--- config.mk ---
export PLATFORM = asap7
export DESIGN_NAME = mem_access_ctrl
export DESIGN_NICKNAME = d
export VERILOG_FILES = /design/src/rtl/mem_access_ctrl.sv
export SDC_FILE = /design/constraint.sdc
export NUM_CORES = 1
export LEC_CHECK = 0
export BUFFER_PORTS_ARGS = -buffer_cell BUFx3_ASAP7_75t_R
export CORE_UTILIZATION = 49
export CORNER = BC
export CTS_CLUSTER_DIAMETER = 5
export DETAILED_ROUTE_END_ITERATION = 16
export PLACE_DENSITY = 0.9
export REMOVE_ABC_BUFFERS = 1
export SLEW_MARGIN = 0
export SYNTH_ARGS = -nofsm -noshare
export SYNTH_HDL_FRONTEND = slang
export SYNTH_SLANG_ARGS = --single-unit
--- constraint.sdc ---
# times in ps, capacitances in fF
create_clock -name clk -period 210 [get_ports clk]
set_input_delay 31.5 -clock clk [delete_from_list [all_inputs] [get_ports clk]]
set_output_delay 31.5 -clock clk [all_outputs]
set_load 2 [all_outputs]
--- src/rtl/mem_access_ctrl.sv ---
// Load/store sequencer for a word-wide data RAM.
// - Sub-word stores are done as a read-modify-write.
// - Sub-word loads extract the addressed lane and sign- or zero-extend it.
// - Misaligned requests are answered with addr_err and never touch the RAM.
module mem_access_ctrl #(
    parameter int RAM_AW = 10
) (
    input  logic              clk,
    input  logic              reset,
    input  logic              req,
    input  logic              we,
    input  logic [1:0]        size,
    input  logic              sign_ext,
    input  logic [31:0]       addr,
    input  logic [31:0]       wdata,
    output logic [31:0]       rdata,
    output logic              stall,
    output logic              done,
    output logic              addr_err,
    output logic [RAM_AW-1:0] mem_addr,
    output logic [31:0]       mem_wd,
    input  logic [31:0]       mem_rd,
    output logic              mem_read,
    output logic              mem_write
);

    localparam int NUM_LANES = 4;

    typedef enum logic [1:0] {IDLE, RD, WR, RESP} state_t;

    typedef struct packed {
        logic        we;
        logic [1:0]  size;
        logic        sign_ext;
        logic [31:0] addr;
        logic [31:0] wdata;
    } acc_req_t;

    state_t   state, nxt;
    acc_req_t r;
    logic     err;
    logic     misaligned;
    logic [31:0] word;
    logic [31:0] shifted;
    logic [31:0] ld_val;

    logic [NUM_LANES-1:0][7:0] cur_b, rep_b, mrg_b;
    logic [NUM_LANES-1:0]      be;

    // Alignment is judged on the live request, at the moment it is accepted.
    assign misaligned = (size == 2'b11) ||
                        (size == 2'b01 && addr[0]) ||
                        (size == 2'b10 && addr[1:0] != 2'b00);

    // Next-state selection; the request is only looked at in IDLE.
    always_comb begin
        nxt = state;
        case (state)
            IDLE: begin
                if (req) begin
                    if (misaligned)          nxt = RESP;
                    else if (!we)            nxt = RD;
                    else if (size == 2'b10)  nxt = WR;
                    else                     nxt = RD;
                end
            end
            RD:      nxt = r.we ? WR : RESP;
            WR:      nxt = RESP;
            RESP:    nxt = IDLE;
            default: nxt = IDLE;
        endcase
    end

    // State, captured request, RAM read word and load result.
    always_ff @(posedge clk) begin
        if (reset) begin
            state <= IDLE;
            r     <= '0;
            err   <= 1'b0;
            word  <= '0;
            rdata <= '0;
        end else begin
            state <= nxt;
            case (state)
                IDLE: begin
                    if (req) begin
                        r.we       <= we;
                        r.size     <= size;
                        r.sign_ext <= sign_ext;
                        r.addr     <= addr;
                        r.wdata    <= wdata;
                        err        <= misaligned;
                        if (misaligned) rdata <= '0;
                    end
                end
                RD: begin
                    word <= mem_rd;
                    if (!r.we) rdata <= ld_val;
                end
                default: ;
            endcase
        end
    end

    // Lane extraction and extension of the word coming back from the RAM.
    // A half is always at offset 0 or 2, so one byte-granular shift covers both.
    always_comb begin
        shifted = mem_rd >> {r.addr[1:0], 3'b000};
        case (r.size)
            2'b00:   ld_val = {{24{r.sign_ext & shifted[7]}},  shifted[7:0]};
            2'b01:   ld_val = {{16{r.sign_ext & shifted[15]}}, shifted[15:0]};
            default: ld_val = mem_rd;
        endcase
    end

    // Byte enables for the lane being stored.
    always_comb begin
        be = '0;
        case (r.size)
            2'b00:   be = 4'b0001 << r.addr[1:0];
            2'b01:   be = r.addr[1] ? 4'b1100 : 4'b0011;
            default: be = 4'b1111;
        endcase
    end

    assign cur_b = word;
    assign rep_b = (r.size == 2'b00) ? {4{r.wdata[7:0]}} : {2{r.wdata[15:0]}};

    for (genvar k = 0; k < NUM_LANES; k++) begin : g_lane
        assign mrg_b[k] = be[k] ? rep_b[k] : cur_b[k];
    end

    // RAM strobes; reset masks both so an aborted access never commits.
    always_comb begin
        mem_read  = (state == RD) && !reset;
        mem_write = (state == WR) && !reset;
        mem_wd    = '0;
        if (state == WR)
            mem_wd = (r.size == 2'b10) ? r.wdata : mrg_b;
    end

    assign mem_addr = r.addr[RAM_AW+1:2];
    assign done     = (state == RESP);
    assign addr_err = (state == RESP) && err;
    assign stall    = req && !done;

endmodule

--- asap7_excerpts/config.mk ---
# Some lines of asap7/config.mk
# The design's config.mk overrides what is set with ?=.
export DONT_USE_CELLS          = *x1p*_ASAP7* *xp*_ASAP7*
export DONT_USE_CELLS          += SDF* ICG*
export PLACE_DENSITY ?= 0.60
export MIN_ROUTING_LAYER       ?= M2
export MIN_CLK_ROUTING_LAYER   ?= M4
export MAX_ROUTING_LAYER       ?= M7
--- asap7_excerpts/tech.lef ---
# Some lines of asap7/lef/asap7_tech_1x_201209.lef
LAYER M1
  TYPE ROUTING ;
  DIRECTION VERTICAL ;
  PITCH 0.036 ;
  WIDTH 0.018 ;
END M1
LAYER M2
  TYPE ROUTING ;
  DIRECTION HORIZONTAL ;
  WIDTH 0.018 ;
  PITCH 0.045 0.036 ;
END M2
LAYER M3
  TYPE ROUTING ;
  DIRECTION VERTICAL ;
  PITCH 0.036 ;
  WIDTH 0.018 ;
END M3
LAYER M4
  TYPE ROUTING ;
  DIRECTION HORIZONTAL ;
  PITCH 0.048 ;
  WIDTH 0.024 ;
END M4
LAYER M5
  TYPE ROUTING ;
  DIRECTION VERTICAL ;
  PITCH 0.048 ;
  WIDTH 0.024 ;
END M5
LAYER M6
  TYPE ROUTING ;
  DIRECTION HORIZONTAL ;
  PITCH 0.064 ;
  WIDTH 0.032 ;
END M6
LAYER M7
  TYPE ROUTING ;
  DIRECTION VERTICAL ;
  PITCH 0.064 ;
  WIDTH 0.032 ;
  TYPE ROUTING ;
  DIRECTION VERTICAL ;
END M7
# Some lines of asap7/lef/asap7sc7p5t_28_R_1x_220121a.lef
SITE asap7sc7p5t
  CLASS CORE ;
  SIZE 0.054 BY 0.270 ;
END asap7sc7p5t
--- asap7_excerpts/setRC.tcl ---
# Some lines of asap7/setRC.tcl
# Resistance in kohm and capacitance in fF, per um of wire. Final timing uses extracted values instead.
set_layer_rc -layer M2 -resistance 4.62311E-02 -capacitance 1.84542E-01
set_layer_rc -layer M3 -resistance 3.63251E-02 -capacitance 1.53955E-01
set_layer_rc -layer M4 -resistance 2.03083E-02 -capacitance 1.89434E-01
set_layer_rc -layer M5 -resistance 1.93005E-02 -capacitance 1.71593E-01
set_layer_rc -layer M6 -resistance 1.18619E-02 -capacitance 1.76146E-01
set_layer_rc -layer M7 -resistance 1.25311E-02 -capacitance 1.47030E-01
set_wire_rc -signal -resistance 3.23151E-02 -capacitance 1.73323E-01
set_wire_rc -clock -resistance 5.13971E-02 -capacitance 1.44549E-01
--- asap7_excerpts/cells.lib ---
/* An excerpt, not the whole library; the values are those that the flow read. It holds, for a
   selection of cell families, the type with the most total area after synthesis (run 1). It also
   covers part of the worst setup path after layout (run 1). Delay tables are given for some arcs of
   that path, cut to the rows and columns near its slews and loads. Units and nominal conditions,
   the same in each file, are given once. Other cells, attributes and tables are omitted. */
/* asap7/lib/NLDM/asap7sc7p5t_AO_RVT_FF_nldm_211120.lib.gz */
library (asap7sc7p5t_AO_RVT_FF_nldm_211120) {
  delay_model : table_lookup;
  capacitive_load_unit (1,ff);
  leakage_power_unit : "1pW";
  time_unit : "1ps";
  voltage_unit : "1V";
  nom_temperature : 0;
  nom_voltage : 0.77;
  operating_conditions (PVT_0P77V_0C) {
    process : 1;
    temperature : 0;
    voltage : 0.77;
  }
  lu_table_template (delay_template_7x7_x1) {
    variable_1 : input_net_transition;
    variable_2 : total_output_net_capacitance;
  }
  cell (AO21x1_ASAP7_75t_R) {
    area : 0.08748;
    leakage_power () {
      value : 82.0151;
    }
    pin (Y) {
      direction : output;
      function : "(A1 * A2) + (B)";
    }
    pin (A1) {
      direction : input;
      capacitance : 0.620008;
    }
    pin (A2) {
      direction : input;
      capacitance : 0.634173;
    }
    pin (B) {
      direction : input;
      capacitance : 0.634463;
    }
  }
  cell (AOI211x1_ASAP7_75t_R) {
    area : 0.17496;
    pin (Y) {
      direction : output;
      function : "(!A1 * !B * !C) + (!A2 * !B * !C)";
      timing () {
        related_pin : "A2";
        timing_sense : negative_unate;
        timing_type : combinational;
        cell_fall (delay_template_7x7_x1) {
          index_1 ("10, 20, 40");
          index_2 ("0.72, 1.44");
          values ( \
            "12.9055, 16.0339", \
            "15.9487, 18.989", \
            "20.3911, 24.2984" \
          );
        }
      }
    }
    pin (A1) {
      direction : input;
      capacitance : 0.91577;
    }
    pin (A2) {
      direction : input;
      capacitance : 0.997;
    }
    pin (B) {
      direction : input;
      capacitance : 0.975073;
    }
    pin (C) {
      direction : input;
      capacitance : 1.05968;
    }
  }
}
/* asap7/lib/NLDM/asap7sc7p5t_INVBUF_RVT_FF_nldm_220122.lib.gz */
library (asap7sc7p5t_INVBUF_RVT_FF_nldm_211120) {
  lu_table_template (delay_template_7x7_x1) {
    variable_1 : input_net_transition;
    variable_2 : total_output_net_capacitance;
  }
  cell (BUFx2_ASAP7_75t_R) {
    area : 0.0729;
    leakage_power () {
      value : 86.9786;
    }
    pin (Y) {
      direction : output;
      function : "A";
    }
    pin (A) {
      direction : input;
      capacitance : 0.577042;
    }
  }
  cell (BUFx3_ASAP7_75t_R) {
    area : 0.08748;
    pin (Y) {
      direction : output;
      function : "A";
      timing () {
        related_pin : "A";
        timing_sense : positive_unate;
        timing_type : combinational;
        cell_rise (delay_template_7x7_x1) {
          index_1 ("5, 10, 20");
          index_2 ("5.76, 11.52, 23.04, 46.08");
          values ( \
            "16.1685, 21.4832, 31.7658, 52.1587", \
            "17.6644, 22.9715, 33.2555, 53.6453", \
            "20.3944, 25.6585, 35.9459, 56.3511" \
          );
        }
        cell_fall (delay_template_7x7_x1) {
          index_1 ("20, 40, 80");
          index_2 ("1.44, 2.88, 5.76");
          values ( \
            "16.8735, 18.4813, 21.196", \
            "21.4569, 23.1935, 26.0286", \
            "27.9178, 29.7985, 32.795" \
          );
        }
      }
    }
    pin (A) {
      direction : input;
      capacitance : 0.693513;
    }
  }
  cell (INVx1_ASAP7_75t_R) {
    area : 0.04374;
    pin (Y) {
      direction : output;
      function : "!A";
      timing () {
        related_pin : "A";
        timing_sense : negative_unate;
        timing_type : combinational;
        cell_rise (delay_template_7x7_x1) {
          index_1 ("10, 20, 40, 80");
          index_2 ("0.72, 1.44, 2.88, 5.76");
          values ( \
            "6.61307, 8.77241, 12.5882, 20.1878", \
            "8.68634, 11.5546, 16.0743, 23.6779", \
            "11.5826, 15.3862, 21.4407, 30.6086", \
            "15.5679, 20.7902, 28.861, 41.2033" \
          );
        }
      }
    }
    pin (A) {
      direction : input;
      capacitance : 0.683716;
    }
  }
}
/* asap7/lib/NLDM/asap7sc7p5t_OA_RVT_FF_nldm_211120.lib.gz */
library (asap7sc7p5t_OA_RVT_FF_nldm_211120) {
  cell (OA211x2_ASAP7_75t_R) {
    area : 0.11664;
    leakage_power () {
      value : 109.87;
    }
    pin (Y) {
      direction : output;
      function : "(A1 * B * C) + (A2 * B * C)";
    }
    pin (A1) {
      direction : input;
      capacitance : 0.541166;
    }
    pin (A2) {
      direction : input;
      capacitance : 0.570419;
    }
    pin (B) {
      direction : input;
      capacitance : 0.437017;
    }
    pin (C) {
      direction : input;
      capacitance : 0.447261;
    }
  }
}
/* asap7/lib/NLDM/asap7sc7p5t_SIMPLE_RVT_FF_nldm_211120.lib.gz */
library (asap7sc7p5t_SIMPLE_RVT_FF_nldm_250407) {
  lu_table_template (delay_template_7x7) {
    variable_1 : input_net_transition;
    variable_2 : total_output_net_capacitance;
  }
  cell (AND2x2_ASAP7_75t_R) {
    area : 0.08748;
    pin (Y) {
      direction : output;
      function : "(A * B)";
      timing () {
        related_pin : "B";
        timing_sense : positive_unate;
        timing_type : combinational;
        cell_rise (delay_template_7x7) {
          index_1 ("20, 40, 80, 160");
          index_2 ("2.88, 5.76, 11.52");
          values ( \
            "21.1732, 25.5252, 33.439", \
            "24.7497, 29.1523, 37.1895", \
            "29.3834, 33.8191, 41.8233", \
            "35.0826, 39.6322, 47.6557" \
          );
        }
      }
    }
    pin (A) {
      direction : input;
      capacitance : 0.565527;
    }
    pin (B) {
      direction : input;
      capacitance : 0.577011;
    }
  }
  cell (NAND2x1_ASAP7_75t_R) {
    area : 0.08748;
    cell_leakage_power : 73.0228;
    leakage_power () {
      value : 73.0228;
    }
    pin (Y) {
      direction : output;
      function : "(!A) + (!B)";
    }
    pin (A) {
      direction : input;
      capacitance : 1.07898;
    }
    pin (B) {
      direction : input;
      capacitance : 1.08055;
    }
  }
}
/* asap7/lib/NLDM/asap7sc7p5t_SEQ_RVT_FF_nldm_220123.lib */
library (asap7sc7p5t_SEQ_RVT_FF_nldm_220123) {
  lu_table_template (delay_template_7x7) {
    variable_1 : input_net_transition;
    variable_2 : total_output_net_capacitance;
  }
  cell (DFFHQNx1_ASAP7_75t_R) {
    area : 0.2916;
    leakage_power () {
      value : 150.698;
    }
    pin (QN) {
      direction : output;
      function : "IQN";
    }
    pin (CLK) {
      direction : input;
      capacitance : 0.52201;
    }
    pin (D) {
      direction : input;
      capacitance : 0.62135;
    }
    ff (IQN,IQNN) {
      clocked_on : "CLK";
      next_state : "!D";
    }
  }
  cell (DFFHQNx2_ASAP7_75t_R) {
    area : 0.30618;
    pin (QN) {
      direction : output;
      function : "IQN";
      timing () {
        related_pin : "CLK";
        timing_sense : non_unate;
        timing_type : rising_edge;
        cell_fall (delay_template_7x7) {
          index_1 ("10, 20, 40");
          index_2 ("5.76, 11.52");
          values ( \
            "52.0612, 61.8517", \
            "54.794, 64.5851", \
            "58.7419, 68.5314" \
          );
        }
      }
    }
    pin (CLK) {
      direction : input;
      capacitance : 0.521959;
    }
    pin (D) {
      direction : input;
      capacitance : 0.621553;
    }
    ff (IQN,IQNN) {
      clocked_on : "CLK";
      next_state : "!D";
    }
  }
}
---- Use of the excerpt's cells after synthesis (run 1) ----
cells by type
  cell type         count  area (um2)
  DFFHQNx1          115    33.534
  OA211x2           109    12.714
  AO21x1            72     6.299
  NAND2x1           66     5.774
  BUFx2             61     4.447
  AND2x2            48     4.199
  INVx1             68     2.974
  AOI211x1          8      1.400
  BUFx3             11     0.962
  other types (23)  181    19.843
  all cells         739    92.146

---- Cell delays on the worst setup path of the routed design (run 1) ----
With extracted wires. A load is pins plus wire; the timer also models wire resistance, so a delay can differ from the table's value at that load.
launch
  path kind ............................... register -> output
  launch clock arrival .................... 63.1 ps
arcs
  cell type  arc      edges       wire delay to the input (ps)  input slew (ps)  load capacitance (fF)  arc delay (ps)  arrival at the output (ps)
  DFFHQNx2   CLK->QN  rise->fall  0.0                           10.5             5.77                   52.0            115.1
  INVx1      A->Y     fall->rise  0.3                           29.1             1.97                   15.1            130.5
  BUFx3      A->Y     rise->rise  0.1                           19.2             21.69                  31.6            162.3
  AND2x2     B->Y     rise->rise  7.2                           54.4             9.30                   35.1            204.6
  AOI211x1   A2->Y    rise->fall  1.5                           34.0             1.01                   20.5            226.6
  BUFx3      A->Y     fall->fall  0.1                           23.7             2.30                   18.6            245.3
at the end point
  arrival time ............................ 245.6 ps
  required time ........................... 178.5 ps
  path slack .............................. -67.1 ps

==> flow_summary.json, run 1 <==
{
  "place_area_um2": 106,
  "status": "complete, but fails checks",
  "path_max_fanout": 28,
  "critPathTopFamily": "buffers and inverters",
  "fmax_mhz": 3610,
  "setup_tns_ps": -2032,
  "multi_input_area_um2": 49.6,
  "synth-seq-cells": 115,
  "synth_comb_area_leader": "compound AO/OA/AOI/OAI gates",
  "synth-xor-area-share_pct": 0,
  "syn_avg_cell_area_um2": 0.125,
  "dp.cells": 950,
  "fin_crit_sh_pct": 132,
  "worstSetupStartpointType": "register",
  "fin_area_um2": 123,
  "synth_top_flop_cell": "DFFHQNx1",
  "clkLatencyLatePin_ps": 64,
  "start_util_pct": 50.0,
  "overflow": 0,
  "vias_per_cell": 7.53,
  "crit_path_end_kind": "output port",
  "cts_made_buffers": 17,
  "ios": 182,
  "finish.utilization_pct": 67.0,
  "wl_m3_mm": 1.30,
  "layout_commonest_cell": "BUFx3",
  "synthTopCellsByArea": "DFFHQNx1, OA211x2, AO21x1",
  "crit_path_top_delay_cell": "DFFHQNx2",
  "hold_viol_final": 0,
  "slew_violations": 0,
  "area_delta_synth_final_pct": 34.0,
  "antenna_cells": 0,
  "synth_top_cell_area_share_pct": 36.4,
  "drv_cap": 0,
  "tritoncts": "built",
  "power_density_nw_per_um2": 25600,
  "register_area_um2": 33.6,
  "cp_num_cells": 5,
  "reg2regPathDepth": 8,
  "skew_ps": 6.84,
  "netlist_instances": 739,
  "top_layer": "M5",
  "fin_crit_ps": 277,
  "synth-compound-area-share_pct": 34.9,
  "portBuffers": 161,
  "yosysWarnings": 1,
  "cpMostUsedCell": "BUFx3",
  "ir_drop_mv": 7.11,
  "worst_pin_slew_ps": 130,
  "routabilityCongestion": 0.573,
  "grt_pass1_wl_mm": 3.76,
  "worstHoldPathType": "in2reg",
  "drive_above_1_share_pct": 58.0,
  "drt_first_pass_iters": 4,
  "setup_violations": 51,
  "synth_cell_type_count": 32,
  "die_w_um": 15.7,
  "cts_root_buf": "BUFx4",
  "synth-adder-area-share_pct": 0,
  "rsz0062_at_grt": "true",
  "slew_headroom_pct": 59.5,
  "final_cell_mix": "BUFx3, BUFx2, DFFHQNx1",
  "layout.nets": 1109,
  "crit_chain": "INVx1 > BUFx3 > AND2x2 > AOI211x1 > BUFx3",
  "num_rows": 50,
  "critPathBufInv": 3,
  "drc": 0,
  "groute.usage.overall_pct": 12.0,
  "cts_sinks": 115,
  "clockBufferDepth": 2,
  "crit_type": "reg2out",
  "drt_iter0_drc": 306,
  "violations": "setup timing",
  "whs_path_depth": 3,
  "ys_seq_area_share_pct": 36.4,
  "dieArea_um2": 247,
  "wl_m4_um": 339,
  "hold_slack_ps": 1.54,
  "crit_arrival_ps": 246,
  "wl_m2_um": 833,
  "wire_per_inst_um": 2.33,
  "dr_total_vias": 8415,
  "netlist_area_um2": 92.1,
  "grt_pass1_vias": 7546,
  "cts_max_level": 4,
  "post-synth-top-area-cell": "DFFHQNx1",
  "slowest_delay_ps": 52,
  "path_clk_slew_ps": 12,
  "hpwl_mm": 1.66,
  "fin_cells": 1118,
  "die_h_um": 15.7,
  "postLayoutSetupSlackWorst_ps": -67.1,
  "finalWirelength_mm": 2.60,
  "synthSimpleGateAreaFrac_pct": 18.3,
  "coreArea_um2": 184,
  "cp.required_ps": 179,
  "grt_max_degree": 110,
  "fillers": 807,
  "cellLeakagePower_nw": 85.8,
  "postSynth.asyncResetShare_pct": 0,
  "postRouteAntennaNets": 0
}
==> power by group <==
part	total [mW]	switching, mW	internal [mW]	leakage (nW)
Combinational	1.03	0.478	0.551	61.5
Clock	1.11	0.364	0.745	5.48
Sequential	1.03	0.0607	0.966	18.8
==> worst register-to-register path: cells and delay by family, from the launching register on <==
family / cells / stage delay, ps
compound gates: 2 / 57
buf+inv: 5 / 82
flops: 1 / 52
simple gates: 1 / 23
==> cell usage after synthesis (2+ instances only) <==
cell type,number
AND2x2,48
AND2x4,2
AND3x1,15
AND4x1,3
AO21x1,72
AO221x1,8
AO32x1,23
AO32x2,4
AOI211x1,8
AOI21x1,7
BUFx2,61
BUFx3,11
BUFx6f,5
DFFHQNx1,115
INVx1,68
NAND2x1,66
NOR2x1,18
OA211x2,109
OA21x2,29
OA22x2,8
OAI21x1,9
OAI22x1,7
OR2x2,18
OR3x1,17
==> kinds of logic (layout without fill, tap and decap cells) <==
logic type | after synthesis | count (layout)
compound gates | 286 | 288
simple gates | 190 | 191
buf+inv | 148 | 424
flops | 115 | 115
==> flip-flops by register name (all words and copies together), names as in the netlist <==
| signal | cells |
|---|---|
| err | 1 |
| state | 2 |
| rdata | 32 |
| r | 38 |
| cur_b | 32 |
| mem_addr | 10 |
==> layer usage <==
| layer | GRT usage [%] | up-vias |
|---|---|---|
| M7 | 0 | - |
| M6 | 0 | 0 |
| M5 | 3.78 | 0 |
| M4 | 4.09 | 148 |
| M3 | 25.0 | 727 |
| M2 | 25.4 | 4388 |
| M1 | - | 3152 |
==> layout make-up <==
class | count | area share, %
clock inverter | 3 | 0.213
sequential | 115 | 27.2
inverter | 69 | 2.57
clock buffer | 28 | 4.53
timing repair buffer | 324 | 23.0
tap | 100 | 2.36
multi-input combinational | 479 | 40.1
==> path summary, 6_finish.rpt <==
path	startpoint	end	slack, ps
worst max-delay path	r[66]	mem_wd[28]	-67
worst min-delay path	addr[0]	r[32]	2
worst max register to register	r[66]	rdata[21]	-8
worst min register to register	rdata[30]	rdata[30]	44
==> through the flow <==
stage          worst slack [ps]  power [mW]
2_1_floorplan              -165        1.73
3_5_place_dp              -5.68        1.95
4_1_cts                   -63.1        3.11
5_1_grt                   -74.0        3.23
6_report                  -67.1        3.16
3_3_place_gp              -4.51        1.95
==> repair_timing <==
| action | 4_1_cts | 5_1_grt |
|---|---|---|
| setup endpoints to repair | 34 | 54 |
| hold buffers | 85 | 28 |
| cloned | 2 | 5 |
| resized for setup | 18 | 23 |
| hold endpoints to repair | 89 | 28 |
| pin swaps | 4 | 12 |
| setup buffers | 7 | 11 |
(Power assumes the default switching activity.)
==> run 2: changes to the inputs <==
- ABC_AREA: unset -> 1
- CORE_UTILIZATION: 49 -> 50
- MAX_ROUTING_LAYER: unset -> M5
- PLACE_DENSITY: 0.9 -> 0.91
- SLEW_MARGIN: 0 -> unset
==> run 2 against run 1 <==
Compared with the run above: the flow still finishes with violations (setup timing); sequential share of layout area is 1.5 points lower; final area grew 6.0%; total power is 2.3% higher; critical path depth grew 2; fmax up 5.7%; critical path type unchanged; via count shrank 0.68%; largest power group unchanged; global-route usage up 3.4 points; die area is 2.7% higher; critical endpoint is now mem_wd[6].
==> flow_summary.json, run 2 <==
{
  "status": "complete, but fails checks",
  "violations": "setup timing",
  "cts_made_buffers": 17,
  "die_w_um": 15.9,
  "fin_crit_ps": 262,
  "yosys-top-cells-count": "DFFHQNx1, NAND2x1, OAI21x1, INVx1, OA211x2",
  "crit_type": "reg2out",
  "area_delta_synth_final_pct": 35.0,
  "use_m4_pct": 3.98,
  "vias_per_cell": 7.05,
  "ys_seq_area_share_pct": 34.6,
  "worstSetupStartpointType": "register",
  "fillers": 826,
  "grt_pass1_wl_mm": 3.81,
  "routabilityCongestion": 0.619,
  "fin_area_um2": 131,
  "dieArea_um2": 254,
  "power_density_nw_per_um2": 24700,
  "grt_max_degree": 36,
  "drc": 0,
  "largest_register_ffs": 38,
  "multi_input_area_um2": 53.5,
  "finalWirelength_mm": 2.50,
  "synth-seq-cells": 115,
  "p_seq_share_pct": 31.7,
  "place_area_um2": 112,
  "layout.nets": 1173,
  "synth_top_cell_area_share_pct": 34.6,
  "ios": 182,
  "p_clk_share_pct": 35.4,
  "path_clk_slew_ps": 13,
  "syn_avg_cell_area_um2": 0.125,
  "portBuffers": 161,
  "drive_above_1_share_pct": 51.7,
  "layout_commonest_cell": "BUFx3",
  "synthTopCellsByArea": "DFFHQNx1, OAI21x1, NAND2x1",
  "num_rows": 51,
  "cts_sinks": 115,
  "switching_share_pct": 32.3,
  "hpwl_mm": 1.64,
  "cts_max_level": 4,
  "crit_path_end_kind": "output port",
  "postSynth.asyncResetShare_pct": 0,
  "groute.usage.overall_pct": 15.4,
  "start_util_pct": 50.7,
  "antenna_cells": 0,
  "slew_violations": 0,
  "worstHoldPathType": "in2reg",
  "drt_first_pass_iters": 4,
  "worst_pin_slew_ps": 83.9,
  "synth_cell_type_count": 27,
  "synth_most_common_cell": "DFFHQNx1",
  "dp_slack_ps": 14.0,
  "skew_ps": 6.51,
  "register_area_um2": 33.6,
  "netlist_instances": 776,
  "drt_iter0_drc": 195,
  "path_max_fanout": 6,
  "fin_crit_sh_pct": 125,
  "ir_drop_mv": 9.08,
  "yosysWarnings": 1,
  "wire_per_inst_um": 2.11,
  "r2r_setup_slack_ps": 12,
  "switching_power_mw": 1.05,
  "post-synth-top-area-cell": "DFFHQNx1",
  "grt_pass1_vias": 7750,
  "slew_headroom_pct": 73.8,
  "top_register": "r",
  "clockBufferDepth": 2,
  "cts_root_buf": "BUFx4",
  "cp.required_ps": 179,
  "hold_viol_final": 0,
  "rsz0062_at_grt": "true",
  "overflow": 0,
  "m3_usage_pct": 24.4,
  "setup_violations": 35,
  "gr-max-usage-layer": "M2",
  "coreArea_um2": 191,
  "crit_arrival_ps": 231,
  "postLayoutSetupSlackWorst_ps": -52.2,
  "synth_top_flop_cell": "DFFHQNx1",
  "drv_cap": 0,
  "dr_total_vias": 8358,
  "intPower_mw": 2.19,
  "netlist_area_um2": 97.0,
  "tritoncts": "built",
  "final_cell_mix": "BUFx3, BUFx2, DFFHQNx1",
  "fmax_mhz": 3810,
  "p_comb_share_pct": 32.9,
  "cellLeakagePower_nw": 87.1,
  "postRouteAntennaNets": 0,
  "clkLatencyLatePin_ps": 65,
  "use_m2_pct": 25.9,
  "die_h_um": 15.9
}
## run 2: cell count changes after synthesis, sizes merged, moves of 32 or more
cell / before / now
NAND2: 66 / 109
AO21: 73 / 28
OA211: 109 / 73
AOI21: 7 / 56
AND2: 50 / 18
OAI21: 9 / 103
## run 2: area by class of cell
class                      count  share of cell area [%]
sequential                   115                    25.6
inverter                      87                    3.12
multi-input combinational    498                    40.9
clock inverter                 9                   0.858
timing repair buffer         351                    23.3
tap                          102                    2.27
clock buffer                  23                    3.93
## run 2: per-layer routing
| layer | share of wire, % | wire length [um] |
|---|---|---|
| M4 | 12 | 297 |
| M7 | 0 | 0 |
| M5 | 3.6 | 91 |
| M3 | 50 | 1250 |
| M6 | 0 | 0 |
| M2 | 34 | 859 |
## run 2: worst max-delay path: stages (launching register included)
cell      delay (ps)
DFFHQNx1          43
BUFx3             21
NAND2x2           11
OA21x2            21
BUFx6f            16
NAND2x1            6
OA211x2           28
BUFx3             16
## run 2: worst paths after layout
path / start / end / cells after the start
worst max-delay path: r[66] / mem_wd[6] / 7
worst min-delay path: reset / rdata[27] / 3
worst max register to register: state[1] / rdata[2] / 6
worst min register to register: rdata[19] / rdata[19] / 3
## run 2: cell families after synthesis
kind of cell | Yosys count | share of synthesized area [%]
AO/OA/AOI/OAI | 331 | 39.2
buffers and inverters | 163 | 10.9
flip-flops | 115 | 34.6
AND/OR/NAND/NOR | 167 | 15.3
## run 2: repair_timing
item	CTS	global route
setup endpoints to repair	35	36
hold endpoints to repair	96	14
gates cloned	2	3
setup buffers	9	8
pin swaps	2	7
hold buffers	115	14
resized for setup	21	30
## run 2: power by group through the flow
stage	logic, mW	clock network [mW]	registers (mW)
global route	1.11	1.18	1.03
floorplan	0.680	0	1.06
detailed placement	0.920	0	1.05
global placement	0.912	0	1.05
CTS	1.01	1.15	1.02
finish	1.06	1.15	1.03
## run 2: metrics by stage
stage / utilization (%) / total power [mW] / hold WS [ps] / setup TNS (ps) / instances
3_3_place_gp: 58.4 / 1.96 / 41.8 / 0 / 1004
4_1_cts: 67.0 / 3.18 / 0.0124 / -1357 / 1162
2_1_floorplan: - / 1.74 / 26.2 / -17399 / 700
5_1_grt: 68.5 / 3.31 / 0.143 / -1726 / 1185
6_report: 68.5 / 3.24 / 2.67 / -1483 / 1185
3_5_place_dp: 58.4 / 1.97 / 43.8 / 0 / 1004
